--- config.mk ---
export PLATFORM = ihp-sg13g2
export DESIGN_NAME = w_wb_arbiter_flat
export DESIGN_NICKNAME = d
export VERILOG_FILES = /design/src/rtl/w_wb_arbiter_pkg.sv /design/src/rtl/w_wb_arbiter_if.sv /design/src/rtl/w_wb_arbiter_fifo.sv /design/src/rtl/w_wb_arbiter.sv /design/src/flat_wrapper.sv
export SDC_FILE = /design/constraint.sdc
export NUM_CORES = 1
export LEC_CHECK = 0
export BUFFER_PORTS_ARGS = -buffer_cell sg13g2_buf_2
export CAP_MARGIN = 20
export CORE_AREA = 22 22 213 216
export CTS_CLUSTER_DIAMETER = 40
export DETAILED_ROUTE_END_ITERATION = 6
export DIE_AREA = 0 0 235 238
export HOLD_SLACK_MARGIN = 0.06
export PLACE_DENSITY = 0.8
export SETUP_SLACK_MARGIN = 0.02
export SLEW_MARGIN = 20
export SYNTH_ARGS = -nofsm -noshare
export SYNTH_HDL_FRONTEND = slang
export SYNTH_HIERARCHICAL = 1
export SYNTH_SLANG_ARGS = --single-unit
export TNS_END_PERCENT = 20
--- constraint.sdc ---
create_clock -name clk -period 2.2 [get_ports clk]
set_input_delay 0.22 -clock clk [delete_from_list [all_inputs] [get_ports clk]]
set_output_delay 0.22 -clock clk [all_outputs]
set_load 0.005 [all_outputs]
--- src/rtl/w_wb_arbiter_pkg.sv ---
// Shared types and constants for the W-stage writeback arbiter.
package w_wb_arbiter_pkg;

  localparam logic [4:0] REG_ZERO = 5'd0;
  localparam int         A3_W     = 5;

  // a3 sits in the MSBs so the FIFO can expose per-entry tags by slicing the top bits
  typedef struct packed {
    logic [4:0]  a3;
    logic [31:0] wd;
    logic [31:0] pc;
  } wb_entry_t;

  localparam int ENTRY_W = $bits(wb_entry_t);

endpackage

--- src/rtl/w_wb_arbiter_if.sv ---
// Bundle of pipeline, MDU and GRF-side signals of the writeback arbiter.
interface w_wb_arbiter_if #(
  parameter int DEPTH = 2
);
  logic                     m_we;
  logic [4:0]               m_a3;
  logic [31:0]              m_wd;
  logic [31:0]              m_pc;
  logic                     mdu_valid;
  logic                     mdu_ready;
  logic [4:0]               mdu_a3;
  logic [31:0]              mdu_wd;
  logic [31:0]              mdu_pc;
  logic                     grf_we;
  logic [4:0]               grf_a3;
  logic [31:0]              grf_wd;
  logic [31:0]              grf_pc;
  logic [31:0]              pend_mask;
  logic                     stall_req;
  logic [$clog2(DEPTH):0]   fifo_count;

  modport slave (
    input  m_we, m_a3, m_wd, m_pc, mdu_valid, mdu_a3, mdu_wd, mdu_pc,
    output mdu_ready, grf_we, grf_a3, grf_wd, grf_pc, pend_mask, stall_req, fifo_count
  );

  modport master (
    output m_we, m_a3, m_wd, m_pc, mdu_valid, mdu_a3, mdu_wd, mdu_pc,
    input  mdu_ready, grf_we, grf_a3, grf_wd, grf_pc, pend_mask, stall_req, fifo_count
  );
endinterface

--- src/rtl/w_wb_arbiter_fifo.sv ---
// Synchronous FIFO for MDU results; exposes per-slot valid bits and tags
// (top TAG_W bits of each entry) so the parent can build a pending mask.
module wb_fifo #(
  parameter int DEPTH = 2,
  parameter int W     = 69,
  parameter int TAG_W = 5
) (
  input  logic                          clk,
  input  logic                          reset,
  input  logic                          push,
  input  logic                          pop,
  input  logic [W-1:0]                  din,
  output logic [W-1:0]                  head,
  output logic [$clog2(DEPTH):0]        count,
  output logic [DEPTH-1:0]              ent_valid,
  output logic [DEPTH-1:0][TAG_W-1:0]   ent_tag
);
  localparam int PW = $clog2(DEPTH);
  localparam int CW = PW + 1;

  logic [W-1:0]  mem [DEPTH];
  logic [PW-1:0] rd_ptr;
  logic [PW-1:0] wr_ptr;
  logic [CW-1:0] cnt;

  // storage array, written on push; contents need no reset since cnt gates validity
  always_ff @(posedge clk) begin
    if (push) mem[wr_ptr] <= din;
  end

  // pointers and occupancy; pointers wrap naturally because DEPTH is a power of two
  always_ff @(posedge clk) begin
    if (reset) begin
      rd_ptr <= '0;
      wr_ptr <= '0;
      cnt    <= '0;
    end else begin
      if (push) wr_ptr <= wr_ptr + PW'(1);
      if (pop)  rd_ptr <= rd_ptr + PW'(1);
      case ({push, pop})
        2'b10:   cnt <= cnt + CW'(1);
        2'b01:   cnt <= cnt - CW'(1);
        default: cnt <= cnt;
      endcase
    end
  end

  assign head  = mem[rd_ptr];
  assign count = cnt;

  // a slot is live when its distance from the read pointer is below the count
  always_comb begin
    logic [PW-1:0] offs;
    offs      = '0;
    ent_valid = '0;
    ent_tag   = '0;
    for (int i = 0; i < DEPTH; i++) begin
      offs         = PW'(i) - rd_ptr;
      ent_valid[i] = ({1'b0, offs} < cnt);
      ent_tag[i]   = mem[i][W-1 -: TAG_W];
    end
  end

endmodule

--- src/rtl/w_wb_arbiter.sv ---
// W-stage writeback arbiter: pipeline results win, MDU results queue in a FIFO
// and drain in idle slots; a saturating head-age counter requests a stall.
module w_wb_arbiter
  import w_wb_arbiter_pkg::*;
#(
  parameter int DEPTH        = 2,
  parameter int STARVE_LIMIT = 4
) (
  input  logic          clk,
  input  logic          reset,
  w_wb_arbiter_if.slave bus
);
  localparam int CW = $clog2(DEPTH) + 1;
  localparam int AW = $clog2(STARVE_LIMIT + 1);

  logic [CW-1:0]             count;
  wb_entry_t                 head;
  wb_entry_t                 entry_in;
  logic [DEPTH-1:0]          ent_valid;
  logic [DEPTH-1:0][A3_W-1:0] ent_a3;
  logic                      m_req;
  logic                      ready;
  logic                      push;
  logic                      pop;
  logic [AW-1:0]             age;
  logic [AW-1:0]             age_next;
  logic [31:0]               pmask;

  assign m_req    = bus.m_we && (bus.m_a3 != REG_ZERO);
  // ready looks only at the registered count; a slot freed this cycle is not reused until next
  assign ready    = (count < CW'(DEPTH)) && !reset;
  assign push     = bus.mdu_valid && ready && (bus.mdu_a3 != REG_ZERO);
  assign pop      = !m_req && (count != '0);
  assign entry_in = '{a3: bus.mdu_a3, wd: bus.mdu_wd, pc: bus.mdu_pc};

  wb_fifo #(
    .DEPTH (DEPTH),
    .W     (ENTRY_W),
    .TAG_W (A3_W)
  ) u_fifo (
    .clk       (clk),
    .reset     (reset),
    .push      (push),
    .pop       (pop),
    .din       (entry_in),
    .head      (head),
    .count     (count),
    .ent_valid (ent_valid),
    .ent_tag   (ent_a3)
  );

  // output register: pipeline first, then FIFO head, else drop the enable and hold the rest
  always_ff @(posedge clk) begin
    if (reset) begin
      bus.grf_we <= 1'b0;
      bus.grf_a3 <= '0;
      bus.grf_wd <= '0;
      bus.grf_pc <= '0;
    end else if (m_req) begin
      bus.grf_we <= 1'b1;
      bus.grf_a3 <= bus.m_a3;
      bus.grf_wd <= bus.m_wd;
      bus.grf_pc <= bus.m_pc;
    end else if (pop) begin
      bus.grf_we <= 1'b1;
      bus.grf_a3 <= head.a3;
      bus.grf_wd <= head.wd;
      bus.grf_pc <= head.pc;
    end else begin
      bus.grf_we <= 1'b0;
    end
  end

  // next head age: cleared on pop or when empty, otherwise saturating increment
  always_comb begin
    age_next = age;
    if (pop || (count == '0))            age_next = '0;
    else if (age < AW'(STARVE_LIMIT))    age_next = age + AW'(1);
  end

  // age and stall flop together so stall_req always matches age >= STARVE_LIMIT
  always_ff @(posedge clk) begin
    if (reset) begin
      age           <= '0;
      bus.stall_req <= 1'b0;
    end else begin
      age           <= age_next;
      bus.stall_req <= (age_next >= AW'(STARVE_LIMIT));
    end
  end

  // pending-write mask over live FIFO entries; $0 never counts as pending
  always_comb begin
    pmask = '0;
    for (int i = 0; i < DEPTH; i++) begin
      if (ent_valid[i]) pmask[ent_a3[i]] = 1'b1;
    end
    pmask[0] = 1'b0;
  end

  assign bus.pend_mask  = pmask;
  assign bus.fifo_count = count;
  assign bus.mdu_ready  = ready;

endmodule

--- src/flat_wrapper.sv ---
// flat-port wrapper written by rule: the top's interface ports become plain ports
module w_wb_arbiter_flat import w_wb_arbiter_pkg::*;
#(
  parameter int DEPTH        = 2,
  parameter int STARVE_LIMIT = 4
)
  (clk, reset, bus_m_we, bus_m_a3, bus_m_wd, bus_m_pc, bus_mdu_valid, bus_mdu_a3, bus_mdu_wd, bus_mdu_pc, bus_mdu_ready, bus_grf_we, bus_grf_a3, bus_grf_wd, bus_grf_pc, bus_pend_mask, bus_stall_req, bus_fifo_count);
  w_wb_arbiter_if #(.DEPTH(DEPTH)) bus_i ();
  input  logic clk;
  input  logic reset;
  input wire logic [$bits(bus_i.m_we)-1:0] bus_m_we;
  input wire logic [$bits(bus_i.m_a3)-1:0] bus_m_a3;
  input wire logic [$bits(bus_i.m_wd)-1:0] bus_m_wd;
  input wire logic [$bits(bus_i.m_pc)-1:0] bus_m_pc;
  input wire logic [$bits(bus_i.mdu_valid)-1:0] bus_mdu_valid;
  input wire logic [$bits(bus_i.mdu_a3)-1:0] bus_mdu_a3;
  input wire logic [$bits(bus_i.mdu_wd)-1:0] bus_mdu_wd;
  input wire logic [$bits(bus_i.mdu_pc)-1:0] bus_mdu_pc;
  output wire logic [$bits(bus_i.mdu_ready)-1:0] bus_mdu_ready;
  output wire logic [$bits(bus_i.grf_we)-1:0] bus_grf_we;
  output wire logic [$bits(bus_i.grf_a3)-1:0] bus_grf_a3;
  output wire logic [$bits(bus_i.grf_wd)-1:0] bus_grf_wd;
  output wire logic [$bits(bus_i.grf_pc)-1:0] bus_grf_pc;
  output wire logic [$bits(bus_i.pend_mask)-1:0] bus_pend_mask;
  output wire logic [$bits(bus_i.stall_req)-1:0] bus_stall_req;
  output wire logic [$bits(bus_i.fifo_count)-1:0] bus_fifo_count;
  assign bus_i.m_we = bus_m_we;
  assign bus_i.m_a3 = bus_m_a3;
  assign bus_i.m_wd = bus_m_wd;
  assign bus_i.m_pc = bus_m_pc;
  assign bus_i.mdu_valid = bus_mdu_valid;
  assign bus_i.mdu_a3 = bus_mdu_a3;
  assign bus_i.mdu_wd = bus_mdu_wd;
  assign bus_i.mdu_pc = bus_mdu_pc;
  assign bus_mdu_ready = bus_i.mdu_ready;
  assign bus_grf_we = bus_i.grf_we;
  assign bus_grf_a3 = bus_i.grf_a3;
  assign bus_grf_wd = bus_i.grf_wd;
  assign bus_grf_pc = bus_i.grf_pc;
  assign bus_pend_mask = bus_i.pend_mask;
  assign bus_stall_req = bus_i.stall_req;
  assign bus_fifo_count = bus_i.fifo_count;
  w_wb_arbiter #(.DEPTH(DEPTH), .STARVE_LIMIT(STARVE_LIMIT)) u_core (.clk(clk), .reset(reset), .bus(bus_i));
endmodule
## Word-level counts from Yosys, hierarchy flattened

Memories as Yosys holds them, arrays and structs flattened. A register that Yosys moved wholly into a read port is not among the register bits.
Cells that the tools add are included.

| cells by class | value |
|---|---|
| add/subtract/negate cells | 7 |
| multiply operators | 0 |
| divide/modulo/power cells | 0 |
| $lt $le $gt $ge | 9 |
| equal/unequal tests | 2 |
| shift-type cells | 0 |
| multiplexer cells | 21 |
| bitwise logic cells | 1 |
| reduce and logical (&&, ||, !) cells | 16 |

Operators by type and width:

| operator | number |
|---|---|
| 32-bit two-way mux | 6 |
| 32-bit bitwise OR | 1 |
| 5-bit by 6-bit < comparator with 1-bit output, second input constant | 2 |
| 1-bit demux with 5-bit select | 2 |
| 5-bit by 1-bit greater-or-equal comparator with 1-bit output, second input constant | 2 |
| 5-bit two-way mux | 2 |
| 5-bit nonzero test | 2 |
| 1-bit two-way mux | 8 |
| 1-bit logical AND | 7 |
| 3-bit two-way mux | 2 |
| 2-bit nonzero test | 3 |
| 1-bit by 2-bit < comparator with 1-bit output | 2 |
| 2-bit one-hot mux with 2 select lines | 1 |
| 3-bit by 1-bit adder with 3-bit output, second input constant | 1 |
| 3-bit greater-or-equal comparator, second input constant | 1 |
| 3-bit < comparator, second input constant | 1 |
| 1-bit adder, second input constant | 2 |
| 2-bit by 1-bit adder with 2-bit output, second input constant | 1 |
| 2-bit by 1-bit equality test with 1-bit output, second input constant | 1 |
| 2-bit equality test, second input constant | 1 |
| 1-bit logical NOT | 2 |
| 2-bit logical NOT | 1 |
| 2-bit < comparator, second input constant | 1 |
| 1-bit subtractor, first input constant | 2 |
| 2 further kinds | 2 |

| word-level totals | value |
|---|---|
| bits in registers | 78 |
| latch bits | 0 |
| bits in writable memories | 138 |
| memory bits (read-only) | 0 |
| output and inout bits | 106 |
| word-level logic and storage cells | 66 |
| memories kept | 1 |

Memory list:

| name | depth | bits a word | read ports | clocked after Yosys merged registers in | wr ports | RTL line | text |
|---|---|---|---|---|---|---|---|
| u_core.u_fifo.mem | 2 | 69 | 3 | 1 | 1 | w_wb_arbiter_fifo.sv:21 | `logic [W-1:0] mem [DEPTH];` |

## Longest topological paths before layout

Gate-level depths: netlist of run 1.
An unclocked memory read counts as a cell.

| logic depth | value |
|---|---|
| word-level depth | 8 |
| gate-level depth with buffers | 9 |
| mapped depth without buffers | 6 |

## Modules after synthesis

Netlist of run 1, hierarchy kept.

Modules (own cells, without submodules):

| module | times used | cells an instance | area an instance (um^2) |
|---|---|---|---|
| wb_fifo | 1 | 405 | 11,574.0 |
| w_wb_arbiter | 1 | 508 | 8,832.0 |

## Least setup slack after synthesis of run 1

Ideal clock, no wire load.

| path | value |
|---|---|
| path type | input to register |
| start point | input bus_mdu_a3[3] |
| end point | memory u_core.u_fifo.mem[0][41] |
| library setup time | 0.117 ns |
| data arrival time | 1.087 ns |
| path slack | 0.996 ns |
| cell stages on the path | 9 |
| path buffers | 4 |
| cell sequence | nor4_1 > nand2b_1 > and3_1 > buf_16 > nor2b_2 > buf_8 > buf_16 > buf_16 > mux2_1 |

| between the ends | value |
|---|---|
| word-level cells in the longest chain between the ends | 4 |

RTL lines:

| item | RTL line | text |
|---|---|---|
| start, declared | flat_wrapper.sv:16 | `input wire logic [$bits(bus_i.mdu_a3)-1:0] bus_mdu_a3;` |
| 5-bit nonzero test | w_wb_arbiter.sv:32 | `assign push = bus.mdu_valid && ready && (bus.mdu_a3 != REG_ZERO);` |
| 1-bit logical AND | w_wb_arbiter.sv:32 |  |
| net u_core.push | w_wb_arbiter.sv:23 | `logic push;` |
| 1-bit two-way mux | w_wb_arbiter_fifo.sv:28 | `if (push) mem[wr_ptr] <= din;` |
| 1-bit two-way mux (not written as such) | w_wb_arbiter_fifo.sv:28 |  |
| end, declared | w_wb_arbiter_fifo.sv:21 |  |

The timed path passes the listed nets, and every way through them passes these cells.

## Worst setup path in the final report of run 1

| path | value |
|---|---|
| start point | register u_core.u_fifo.cnt[0], in the netlist u_core/u_fifo/count[0] |
| end point | output bus_pend_mask[20] |

| between the ends | value |
|---|---|
| elaborated cells on any way between the ends | 5 |
| classes of those cells | 2 x order compare; 2 x mux; 1 x bitwise |

RTL lines:

| item | RTL line | text |
|---|---|---|
| start, declared | w_wb_arbiter_fifo.sv:24 | `logic [CW-1:0] cnt;` |
| start signal, assigned | w_wb_arbiter_fifo.sv:41 | `2'b10: cnt <= cnt + CW'(1);` |
| start signal, assigned | w_wb_arbiter_fifo.sv:42 | `2'b01: cnt <= cnt - CW'(1);` |
| start signal, assigned | w_wb_arbiter_fifo.sv:43 | `default: cnt <= cnt;` |
| 1-bit by 2-bit < comparator with 1-bit output | w_wb_arbiter_fifo.sv:59 | `ent_valid[i] = ({1'b0, offs} < cnt);` |
| net u_core.ent_valid[1] | w_wb_arbiter.sv:19 | `logic [DEPTH-1:0] ent_valid;` |
| 32-bit two-way mux | w_wb_arbiter.sv:96 | `if (ent_valid[i]) pmask[ent_a3[i]] = 1'b1;` |
| end, declared | flat_wrapper.sv:24 | `output wire logic [$bits(bus_i.pend_mask)-1:0] bus_pend_mask;` |

The timed path passes the listed nets, and every way through them passes these cells.

==> impl_metrics.tcl, run 1 <==
set metrics [dict create \
    cts_tree "done" \
    outcome "finished clean" \
    post-synth-top-count-cell "sg13g2_mux2_1" \
    synth_xor_area_share_pct 0.427 \
    report.final.slew_viol_count 0 \
    area_growth_syn_to_layout_pct 26.7 \
    tritoncts_buffer_count 47 \
    power_density_nw_per_um2 632 \
    wl_per_cell_um 27.2 \
    timing.final.crit_share_pct 71.4 \
    worst_hold_path_type "in -> reg" \
    most_area_consuming_cells_after_synthesis "sg13g2_dfrbpq_1 52%, sg13g2_mux2_1 24%, sg13g2_nor3_2 5.0%, sg13g2_nor2_1 4.7%, sg13g2_buf_8 2.7%" \
    timing.setup.critical_path_class "reg -> out" \
    routed-via-count 7646 \
    grt_remaining_overflow 0 \
    postRouteAntennaNets 0 \
    grt_antenna_before_repair 0 \
    placeableCoreArea_sq_um 36700 \
    crit_start "u_core/u_fifo/count[0]$_SDFFE_PP0P_" \
    synth_sequential_area_ratio_pct 51.9 \
    setup.worst_path.end_class "output pin" \
    io_pins 248 \
    ctsLongestPathBuffers 3 \
    cts.repair_timing.setup_buffer_count 0 \
    final_critical_path_required_period_ns 1.57 \
    max_fanout_violation_count 0 \
    largest_family_of_logic_cells_by_synthesized_area "multiplexers" \
    fin_worst_skew_ns 0.00764 \
    critical_path.startpoint_type "register" \
    synth.lib_cells_used.distinct 34 \
    post_layout_nonfiller_instances 1463 \
    finalSetupViolCount 0 \
    max_freq_mhz 637 \
    totalWireLength_um 39800 \
    std_cell_rows 51 \
    synth_largest_area_cell "sg13g2_dfrbpq_1" \
    synth_compound_area_share_pct 2.13 \
    routed-wl-metal4_um 524 \
    cts_hold_buffers 0 \
    cts.repair.resized 0 \
    root_buffer_selected_by_cts "sg13g2_buf_8" \
    leakage_uw 0.886 \
    first_pass_iters 4 \
    timing.critical_path.arrival_ns 1.35 \
    crit-reg2reg-launch "u_core/u_fifo/count[1]$_SDFFE_PP0P_" \
    number_of_global_route_vias_before_repair 8677 \
    synth.cells.most_frequent "268 x sg13g2_mux2_1, 216 x sg13g2_dfrbpq_1, 132 x sg13g2_nor2_1" \
    fp.dieW_um 235 \
    clock_latency_of_the_later_clocked_register_in_the_worst_skew_pair_ns 0.30 \
    synth.yosys.warnings 5 \
    fin_hold_ws_ns 0.112 \
    dp_slack_ns 0.580 \
    dieHeight_um 238 \
    placed_cell_area_sq_um 23500 \
    timing.setup.tns_ns 0 \
    antenna_cells_inserted 0 \
    die_area_sq_um 55900 \
    endpoint "bus_pend_mask[20]" \
    synthesis.instances 913 \
    synth_area_sq_um 20400 \
    postLayoutSetupSlackWorst_ns 0.630 \
    endpoints_failing_hold 0 \
    regToRegSetupSlack_ns 0.68 \
    detailed_place_hpwl_um 32100 \
    design.final.nets 1579 \
    postSynthAreaPerCell_sq_um 22.4 \
    slew_worst_pin_ns 0.328 \
    timing.reg2reg.worst_path_depth 6 \
    final_layout_size_suffix_gt1_share_pct 28.0 \
    cap_viol_max_count 0 \
    grt_start_max_net_pins 9 \
    routabilityCongestion 0.583 \
    metal3_wirelength_um 17700 \
    critPathRequiredTime_ns 1.98 \
    synth.area.mux_share_pct 24.7 \
    cts_sinks 216 \
    synth-seq-cells 216 \
    synth_largest_type_area_fraction_pct 51.9 \
    largest_fanout_on_the_critical_path 7 \
    routed_via_density 5.23 \
    synth_flop_cell "sg13g2_dfrbpq_1" \
    port-buffer-count 246 \
    synth-simple-area-share_pct 13.5 \
    remaining_drc_errors 0 \
    drt-metal2-wl_um 21600 \
    globalRouteTotalUtil_pct 9.33 \
    final_design_area_no_fill_sq_um 25900 \
    dp.cells 1388 \
    detail_route.iter0.violations 333 \
    global_route_wire_length_before_repair_um 60600 \
    tapCellCount 0 \
    setup_repair_after_global_routing_missed_its_margin "no" \
    slew_headroom_pct 86.9 \
    floorplan.initialDensity_pct 55.5 \
    worst_ir_drop_vdd_mv 8.94 \
    path_clk_slew_ns 0.02 \
    ctsHtreeMaxLevel 3 \
    worst_r2r_endpoint "u_core/u_fifo/mem[0][16]$_DFFE_PP_" \
]
cell families (layout without fill, tap and decap cells):
logic type	Yosys count	count (layout)
simple gates	279	279
mux	277	277
flops	216	216
buf+inv	89	425
compound gates	43	43
xor+xnor	6	6
other cells	3	217
worst min path at each step:
| stage | start | end | slack [ns] | cells past startpoint |
|---|---|---|---|---|
| after floorplan | reset | register | 0.28 | 1 |
| after global placement | u_core/u_fifo/mem[0][24]$_DFFE_PP_ | u_core/u_fifo/mem[0][24]$_DFFE_PP_ | 0.31 | 1 |
| after detailed placement | u_core/u_fifo/mem[0][10]$_DFFE_PP_ | u_core/u_fifo/mem[0][10]$_DFFE_PP_ | 0.31 | 1 |
| after CTS | bus_m_a3[1] | u_core/bus.grf_a3[1]$_SDFFE_PP0P_ | 0.08 | 3 |
| after global routing | bus_m_pc[11] | u_core/bus.grf_pc[11]$_SDFFE_PP0P_ | 0.08 | 3 |
| final | bus_m_a3[1] | u_core/bus.grf_a3[1]$_SDFFE_PP0P_ | 0.11 | 3 |
worst max-delay path: stages (launching register included):
cell,delay (ns)
sg13g2_dfrbpq_1,0.25
sg13g2_a21o_1,0.18
sg13g2_nor2b_2,0.15
sg13g2_nand2b_1,0.18
sg13g2_o21ai_1,0.17
sg13g2_buf_2,0.12
state kept, by name (all words and copies together), names as in the netlist, named ones only:
signal                count
u_core/bus.stall_req      1
u_core/u_fifo/wr_ptr      1
u_core/u_fifo/rd_ptr      1
u_core/bus.grf_a3         5
u_core/bus.grf_we         1
u_core/u_fifo/mem       138
u_core/age                2
u_core/bus.grf_wd        32
u_core/u_fifo/count       2
u_core/bus.grf_pc        32
placed cells by master, fill, tap and decap left out, types with 20 or more instances in the layout:
cell / synthesis / routed
sg13g2_dfrbpq_1: 216 / 216
sg13g2_buf_16: 11 / 42
sg13g2_o21ai_1: 20 / 20
sg13g2_inv_1: 15 / 24
sg13g2_mux2_1: 268 / 268
sg13g2_nor2_1: 132 / 132
sg13g2_buf_2: 12 / 252
sg13g2_nor3_2: 62 / 62
sg13g2_nand2_1: 28 / 28
sg13g2_tiehi: 2 / 216
sg13g2_buf_1: 21 / 81
power breakdown:
part / total, uW / switching [uW] / internal (uW)
clock network: 4670 / 1370 / 3300
registers: 7830 / 577 / 7260
logic: 3820 / 1530 / 2290
per-stage QoR:
stage,power [uW],util [%]
after floorplan,10900,-
after global placement,11600,63.9
after detailed placement,11700,63.9
after CTS,16400,70.4
after global routing,17000,70.4
final,16300,70.4
cell type report:
class                           instances  area, sq um
Multi-Input combinational cell        605         8320
Sequential cell                       216        10600
Timing Repair Buffer                  335         2910
Clock inverter                         18          129
Fill cell                            1620        10900
Inverter                               15         81.6
Tie cell                              217         1570
Clock buffer                           57         2260
layer usage:
layer	vias to the layer above	part of all wire (%)	track usage, %
Metal5	-	0	0
Metal4	0	1.3	0.0154
Metal3	95	44	15.1
Metal2	3367	54	23.0
Metal1	4184	-	-
Note: power is estimated with default switching activity, not from simulation.
==> run 2: changes to the inputs <==
--- a/config.mk
+++ b/config.mk
@@ -7,12 +7,12 @@
 export LEC_CHECK = 0
 export BUFFER_PORTS_ARGS = -buffer_cell sg13g2_buf_2
 export CAP_MARGIN = 20
-export CORE_AREA = 22 22 213 216
+export CORE_AREA = 22 22 214 217
 export CTS_CLUSTER_DIAMETER = 40
 export DETAILED_ROUTE_END_ITERATION = 6
-export DIE_AREA = 0 0 235 238
+export DIE_AREA = 0 0 236 239
 export HOLD_SLACK_MARGIN = 0.06
-export PLACE_DENSITY = 0.8
+export PLACE_DENSITY = 0.79
 export SETUP_SLACK_MARGIN = 0.02
 export SLEW_MARGIN = 20
 export SYNTH_ARGS = -nofsm -noshare
==> constraint.sdc (replaced) <==
create_clock -name clk -period 1.5 [get_ports clk]
set_input_delay 0.15 -clock clk [delete_from_list [all_inputs] [get_ports clk]]
set_output_delay 0.15 -clock clk [all_outputs]
set_load 0.005 [all_outputs]
==> run 2 against run 1 <==
  * Setup slack worse by 0.60 ns
  * Via count is 16% higher
  * Sequential share of layout area is 4.3 points lower
  * Critical path depth is 4 higher
  * Non-clock buffer count is 152 higher
  * Critical path type is now in -> reg
  * Highest routed layer is now Metal5
==> impl_metrics.tcl, run 2 (synthesis results as in run 1) <==
set metrics [dict create \
    outcome "finished clean" \
    critPathSlowestCell "sg13g2_dlygate4sd3_1" \
    slew_worst_pin_ns 0.306 \
    setup_repair_after_global_routing_missed_its_margin "yes" \
    dieHeight_um 239 \
    largest_register_ffs 138 \
    final_critical_path_required_period_ns 1.47 \
    power_density_nw_per_um2 893 \
    grt_remaining_overflow 0 \
    die_area_sq_um 56400 \
    clock_latency_of_the_later_clocked_register_in_the_worst_skew_pair_ns 0.31 \
    timing.final.crit_share_pct 97.8 \
    netSwitchingFraction_pct 22.1 \
    fin_worst_skew_ns 0.0107 \
    leakage_uw 0.795 \
    power_frac_seq_pct 44.7 \
    report.final.slew_viol_count 0 \
    path_clk_slew_ns 0.02 \
    critical_path.top_delay_family "buffers and inverters" \
    max_freq_mhz 681 \
    post_layout_nonfiller_instances 1626 \
    tapCellCount 0 \
    worst_ir_drop_vdd_mv 18.0 \
    metal2_usage_pct 29.8 \
    fin_hold_ws_ns 0.0999 \
    grt_use_metal3_pct 15.8 \
    cap_viol_max_count 0 \
    wl_per_cell_um 29.8 \
    fillers 1299 \
    port-buffer-count 246 \
    root_buffer_selected_by_cts "sg13g2_buf_8" \
    placeableCoreArea_sq_um 36900 \
    globalRouteTotalUtil_pct 11.0 \
    cts_tree "done" \
    setup.worst_path.end_class "register" \
    grt.metal4_usage_pct 0.0230 \
    finalSetupViolCount 0 \
    cts_sinks 216 \
    timing.critical_path.arrival_ns 1.66 \
    mostFrequentLayoutCells "268 x sg13g2_mux2_1, 267 x sg13g2_buf_2, 216 x sg13g2_tiehi" \
    tritoncts_buffer_count 51 \
    regToRegSetupSlack_ns 0.17 \
    remaining_drc_errors 0 \
    crit_chain "dlygate4sd3_1 > buf_2 > nor4_2 > nand2b_1 > and3_1 > nor2b_2 > buf_8 > buf_1 > mux2_1" \
    endpoints_failing_hold 0 \
    grt_busiest_layer "Metal2" \
    routed-via-count 8881 \
    largest_register "u_core/u_fifo/mem" \
    postRouteAntennaNets 0 \
    final_layout_size_suffix_gt1_share_pct 28.6 \
    dp.cells 1392 \
    final_common_cell "sg13g2_mux2_1" \
    critPathRequiredTime_ns 1.69 \
    seq_area_sq_um 10600 \
    cellInternalPower_uw 20100 \
    global_route_wire_length_before_repair_um 71200 \
    pwr-share-comb_pct 24.4 \
    timing.setup.critical_path_class "in -> reg" \
    floorplan.initialDensity_pct 55.3 \
    cpPeakStageDelay_ns 0.36 \
    totalWireLength_um 48400 \
    antenna_cells_inserted 0 \
    detail_route.iter0.violations 532 \
    grt_antenna_before_repair 0 \
    multi_input_area_sq_um 8360 \
    largest_fanout_on_the_critical_path 8 \
    clockPowerShare_pct 31.0 \
    p_switching_uw 5700 \
    timing.critical_path.buf_inv 4 \
    critical_path.startpoint_type "input port" \
    fp.dieW_um 236 \
    ctsHtreeMaxLevel 3 \
    number_of_global_route_vias_before_repair 9341 \
    max_fanout_violation_count 0 \
    area_growth_syn_to_layout_pct 41.8 \
    slew_headroom_pct 87.8 \
    routed_via_density 5.46 \
    std_cell_rows 51 \
    design.final.nets 1735 \
    io_pins 248 \
    worst_hold_path_type "in -> reg" \
    detailed_place_hpwl_um 32700 \
    ctsLongestPathBuffers 3 \
    grt_start_max_net_pins 9 \
    routabilityCongestion 0.604 \
    registers_with_the_most_flip_flops "u_core/u_fifo/mem: 138 flops, u_core/bus.grf_pc: 32 flops, u_core/bus.grf_wd: 32 flops" \
    first_pass_iters 4 \
]
run 2: changes by cell type in the layout (fill, tap and decap cells not counted), sizes merged:
cell / before / now
buf: 392 / 415
dlygate4sd3: 0 / 139
inv: 33 / 34
run 2: worst paths after layout:
path / start / to / cells past startpoint
max: bus_mdu_a3[1] / u_core/u_fifo/mem[0][67]$_DFFE_PP_ / 9
min: bus_m_we / u_core/bus.grf_a3[0]$_SDFFE_PP0P_ / 3
max reg2reg: u_core/u_fifo/count[1]$_SDFFE_PP0P_ / u_core/u_fifo/mem[0][67]$_DFFE_PP_ / 6
min reg2reg: u_core/u_fifo/mem[0][42]$_DFFE_PP_ / u_core/u_fifo/mem[0][42]$_DFFE_PP_ / 1
run 2: worst min-delay path, cell delays in order:
cell,delay [ns]
sg13g2_buf_2,0.09
sg13g2_a22oi_1,0.10
sg13g2_nor2_1,0.04
run 2: power by group through the flow:
stage,sequential [uW],clock [uW],combinational (uW)
after floorplan,11200,0,4860
after detailed placement,11500,0,5770
final,11500,8000,6290
after global placement,11500,0,5680
after global routing,11700,8280,6730
after CTS,11500,7990,6080
run 2: area by class of cell:
class | count | share of cell area (%)
Inverter | 15 | 0.288
Multi-Input combinational cell | 605 | 28.9
Clock inverter | 19 | 0.483
Clock buffer | 67 | 9.22
Timing Repair Buffer | 487 | 19.1
Tie cell | 217 | 5.44
Sequential cell | 216 | 36.6
run 2: what timing repair did:
action                                  4_1_cts  5_1_grt
endpoints found under the setup margin       23       40
endpoints found under the hold margin       203        1
pin swaps                                     1        5
setup buffers                                 1        8
gates resized for setup                       1       16
hold buffers                                138        1
run 2: per-layer routing:
metal / wire length, um / part of all wire [%]
Metal5: 1 / 0.0021
Metal2: 27600 / 57
Metal3: 19400 / 40
Metal4: 1350 / 2.8
run 2: through the flow:
stage | util, % | area [sq um] | setup TNS (ns) | power [uW] | setup slack, ns
6_report | 78.4 | 28900 | 0 | 25800 | 0.0324
5_1_grt | 78.4 | 28900 | -0.0160 | 26700 | -0.00626
4_1_cts | 78.0 | 28800 | 0 | 25600 | 0.0210
3_5_place_dp | 64.2 | 23700 | 0 | 17300 | 0.134
3_3_place_gp | 64.2 | 23700 | 0 | 17100 | 0.163
2_1_floorplan | - | 22000 | 0 | 16000 | 0.301
==> run 3: changes to the inputs <==
--- a/config.mk
+++ b/config.mk
@@ -7,12 +7,12 @@
 export LEC_CHECK = 0
 export BUFFER_PORTS_ARGS = -buffer_cell sg13g2_buf_2
 export CAP_MARGIN = 20
-export CORE_AREA = 22 22 214 217
+export CORE_AREA = 22 22 237 197
 export CTS_CLUSTER_DIAMETER = 40
 export DETAILED_ROUTE_END_ITERATION = 6
-export DIE_AREA = 0 0 236 239
+export DIE_AREA = 0 0 259 219
 export HOLD_SLACK_MARGIN = 0.06
-export PLACE_DENSITY = 0.79
+export PLACE_DENSITY = 0.87
 export SETUP_SLACK_MARGIN = 0.02
 export SLEW_MARGIN = 20
 export SYNTH_ARGS = -nofsm -noshare
==> run 3 against run 2 <==
  * Global-route usage down 0.37 points
  * Total power down 4.1%
  * Sequential power about the same
  * Flip-flop and latch count unchanged
  * Combinational power down 3%
  * Wire length down 2.7%
  * Register-to-register slack better by 0.04 ns
  * Clock power down 11%
  * Highest routed layer is now Metal4
  * Critical path depth down 3
  * Non-clock buffer count down 10
  * Final area down 2.2%
  * Sequential share of layout area up 0.81 points
==> impl_metrics.tcl, run 3 (synthesis results as in run 1) <==
set metrics [dict create \
    timing.final.crit_share_pct 95.2 \
    tapCellCount 0 \
    finalSetupViolCount 0 \
    fp.dieW_um 259 \
    power_density_nw_per_um2 875 \
    detailed_place_hpwl_um 33500 \
    placeableCoreArea_sq_um 37300 \
    slew_worst_pin_ns 0.294 \
    fin_worst_skew_ns 0.00784 \
    io_pins 248 \
    p_switching_uw 5480 \
    worst_ir_drop_vdd_mv 8.64 \
    cts_sinks 216 \
    totalWireLength_um 47100 \
    dp.cells 1405 \
    routed_via_density 5.44 \
    mostFrequentLayoutCells "268 x sg13g2_mux2_1, 257 x sg13g2_buf_2, 216 x sg13g2_tiehi" \
    critPathRequiredTime_ns 1.35 \
    setup.worst_path.end_class "output pin" \
    worst_r2r_endpoint "u_core/u_fifo/mem[0][2]$_DFFE_PP_" \
    dp_slack_ns 0.127 \
    power_frac_seq_pct 46.6 \
    fillers 1364 \
    grt_start_max_net_pins 9 \
    worst_hold_path_type "in -> reg" \
    std_cell_rows 46 \
    clockPowerShare_pct 28.6 \
    regToRegSetupSlack_ns 0.21 \
    slew_headroom_pct 88.3 \
    report.final.slew_viol_count 0 \
    endpoints_failing_hold 0 \
    die_area_sq_um 56700 \
    fin_hold_ws_ns 0.0839 \
    grt_antenna_before_repair 0 \
    setup_repair_after_global_routing_missed_its_margin "yes" \
    floorplan.initialDensity_pct 54.7 \
    max_freq_mhz 700 \
    ctsHtreeMaxLevel 3 \
    netSwitchingFraction_pct 22.1 \
    final_common_cell "sg13g2_mux2_1" \
    largest_fanout_on_the_critical_path 7 \
    outcome "finished clean" \
    tritoncts_buffer_count 49 \
    endpoint "bus_pend_mask[20]" \
    grt_remaining_overflow 0 \
    final_util_pct 75.9 \
    final_layout_size_suffix_gt1_share_pct 27.6 \
    clock_latency_of_the_later_clocked_register_in_the_worst_skew_pair_ns 0.30 \
    design.final.nets 1723 \
    timing.critical_path.arrival_ns 1.28 \
    cap_viol_max_count 0 \
    leakage_uw 0.846 \
    crit_start "u_core/u_fifo/count[0]$_SDFFE_PP0P_" \
    pwr-share-comb_pct 24.8 \
    largest_register "u_core/u_fifo/mem" \
    postLayoutSetupSlackWorst_ns 0.0721 \
    root_buffer_selected_by_cts "sg13g2_buf_8" \
    registers_with_the_most_flip_flops "u_core/u_fifo/mem: 138 flops, u_core/bus.grf_pc: 32 flops, u_core/bus.grf_wd: 32 flops" \
    routabilityCongestion 0.569 \
    cts_tree "done" \
    ctsLongestPathBuffers 3 \
    dieHeight_um 219 \
    critical_path.startpoint_type "register" \
    globalRouteTotalUtil_pct 10.7 \
    routed-via-count 8739 \
    number_of_global_route_vias_before_repair 9242 \
    postRouteAntennaNets 0 \
    crit-reg2reg-launch "u_core/u_fifo/count[1]$_SDFFE_PP0P_" \
    port-buffer-count 246 \
    timing.reg2reg.worst_path_depth 6 \
    first_pass_iters 4 \
    path_clk_slew_ns 0.02 \
    cellInternalPower_uw 19300 \
    post_layout_nonfiller_instances 1607 \
    remaining_drc_errors 0 \
    largest_register_ffs 138 \
    max_fanout_violation_count 0 \
    wl_per_cell_um 29.3 \
    detail_route.iter0.violations 541 \
    final_critical_path_required_period_ns 1.43 \
    area_growth_syn_to_layout_pct 38.7 \
    global_route_wire_length_before_repair_um 69400 \
    antenna_cells_inserted 0 \
    hold_depth 3 \
    timing.setup.critical_path_class "reg -> out" \
]
==> run 3: through the flow <==
| stage | area [sq um] | TNS [ns] | power [uW] |
|---|---|---|---|
| floorplan | 22000 | 0 | 16000 |
| global placement | 23800 | 0 | 17100 |
| detailed placement | 23800 | 0 | 17300 |
| CTS | 28300 | 0 | 24600 |
| global route | 28300 | -0.00807 | 25600 |
| finish | 28300 | 0 | 24800 |
==> run 3: layout make-up <==
type / instances / area (sq um) / share of cell area (%)
tie: 217 / 1570 / 5.56
sequential: 216 / 10600 / 37.4
inverter: 15 / 81.6 / 0.288
clock buffer: 59 / 2310 / 8.15
timing repair buffer: 477 / 5290 / 18.7
multi-input combinational: 605 / 8340 / 29.4
clock inverter: 18 / 136 / 0.481
==> run 3: worst max-delay path: stages, from the launching register on <==
cell             delay (ns)
sg13g2_dfrbpq_2        0.23
sg13g2_a21o_1          0.18
sg13g2_nor2b_2         0.18
sg13g2_nand2b_1        0.08
sg13g2_buf_4           0.10
sg13g2_o21ai_1         0.11
sg13g2_buf_2           0.11
==> run 3: worst min path at each step <==
stage,from,endpoint
6_report,bus_m_wd[19],u_core/bus.grf_wd[19]$_SDFFE_PP0P_
5_1_grt,bus_m_pc[17],u_core/bus.grf_pc[17]$_SDFFE_PP0P_
4_1_cts,bus_m_wd[7],u_core/bus.grf_wd[7]$_SDFFE_PP0P_
3_5_place_dp,u_core/u_fifo/mem[0][20]$_DFFE_PP_,u_core/u_fifo/mem[0][20]$_DFFE_PP_
3_3_place_gp,u_core/u_fifo/mem[0][47]$_DFFE_PP_,u_core/u_fifo/mem[0][47]$_DFFE_PP_
2_1_floorplan,reset,register
==> run 3: what timing repair did <==
action                                  4_1_cts  5_1_grt
setup buffers                                 1        0
pin swaps                                     0        2
gates resized for setup                       2        6
hold buffers                                122        2
endpoints found under the setup margin       23       19
hold endpoints to repair                    187        3
==> run 3: metal layers <==
layer	part of all wire, %	global-route usage (%)	routed length (um)
Metal5	0	0	0
Metal4	2.9	0.269	1370
Metal3	39	15.3	18500
Metal2	58	28.6	27300
==> run 3: power groups by stage <==
| stage | clock, uW | combinational (uW) | sequential, uW |
|---|---|---|---|
| final | 7090 | 6130 | 11500 |
| after global routing | 7360 | 6570 | 11700 |
| after CTS | 7090 | 6020 | 11500 |
| after detailed placement | 0 | 5760 | 11600 |
| after global placement | 0 | 5630 | 11500 |
| after floorplan | 0 | 4860 | 11200 |
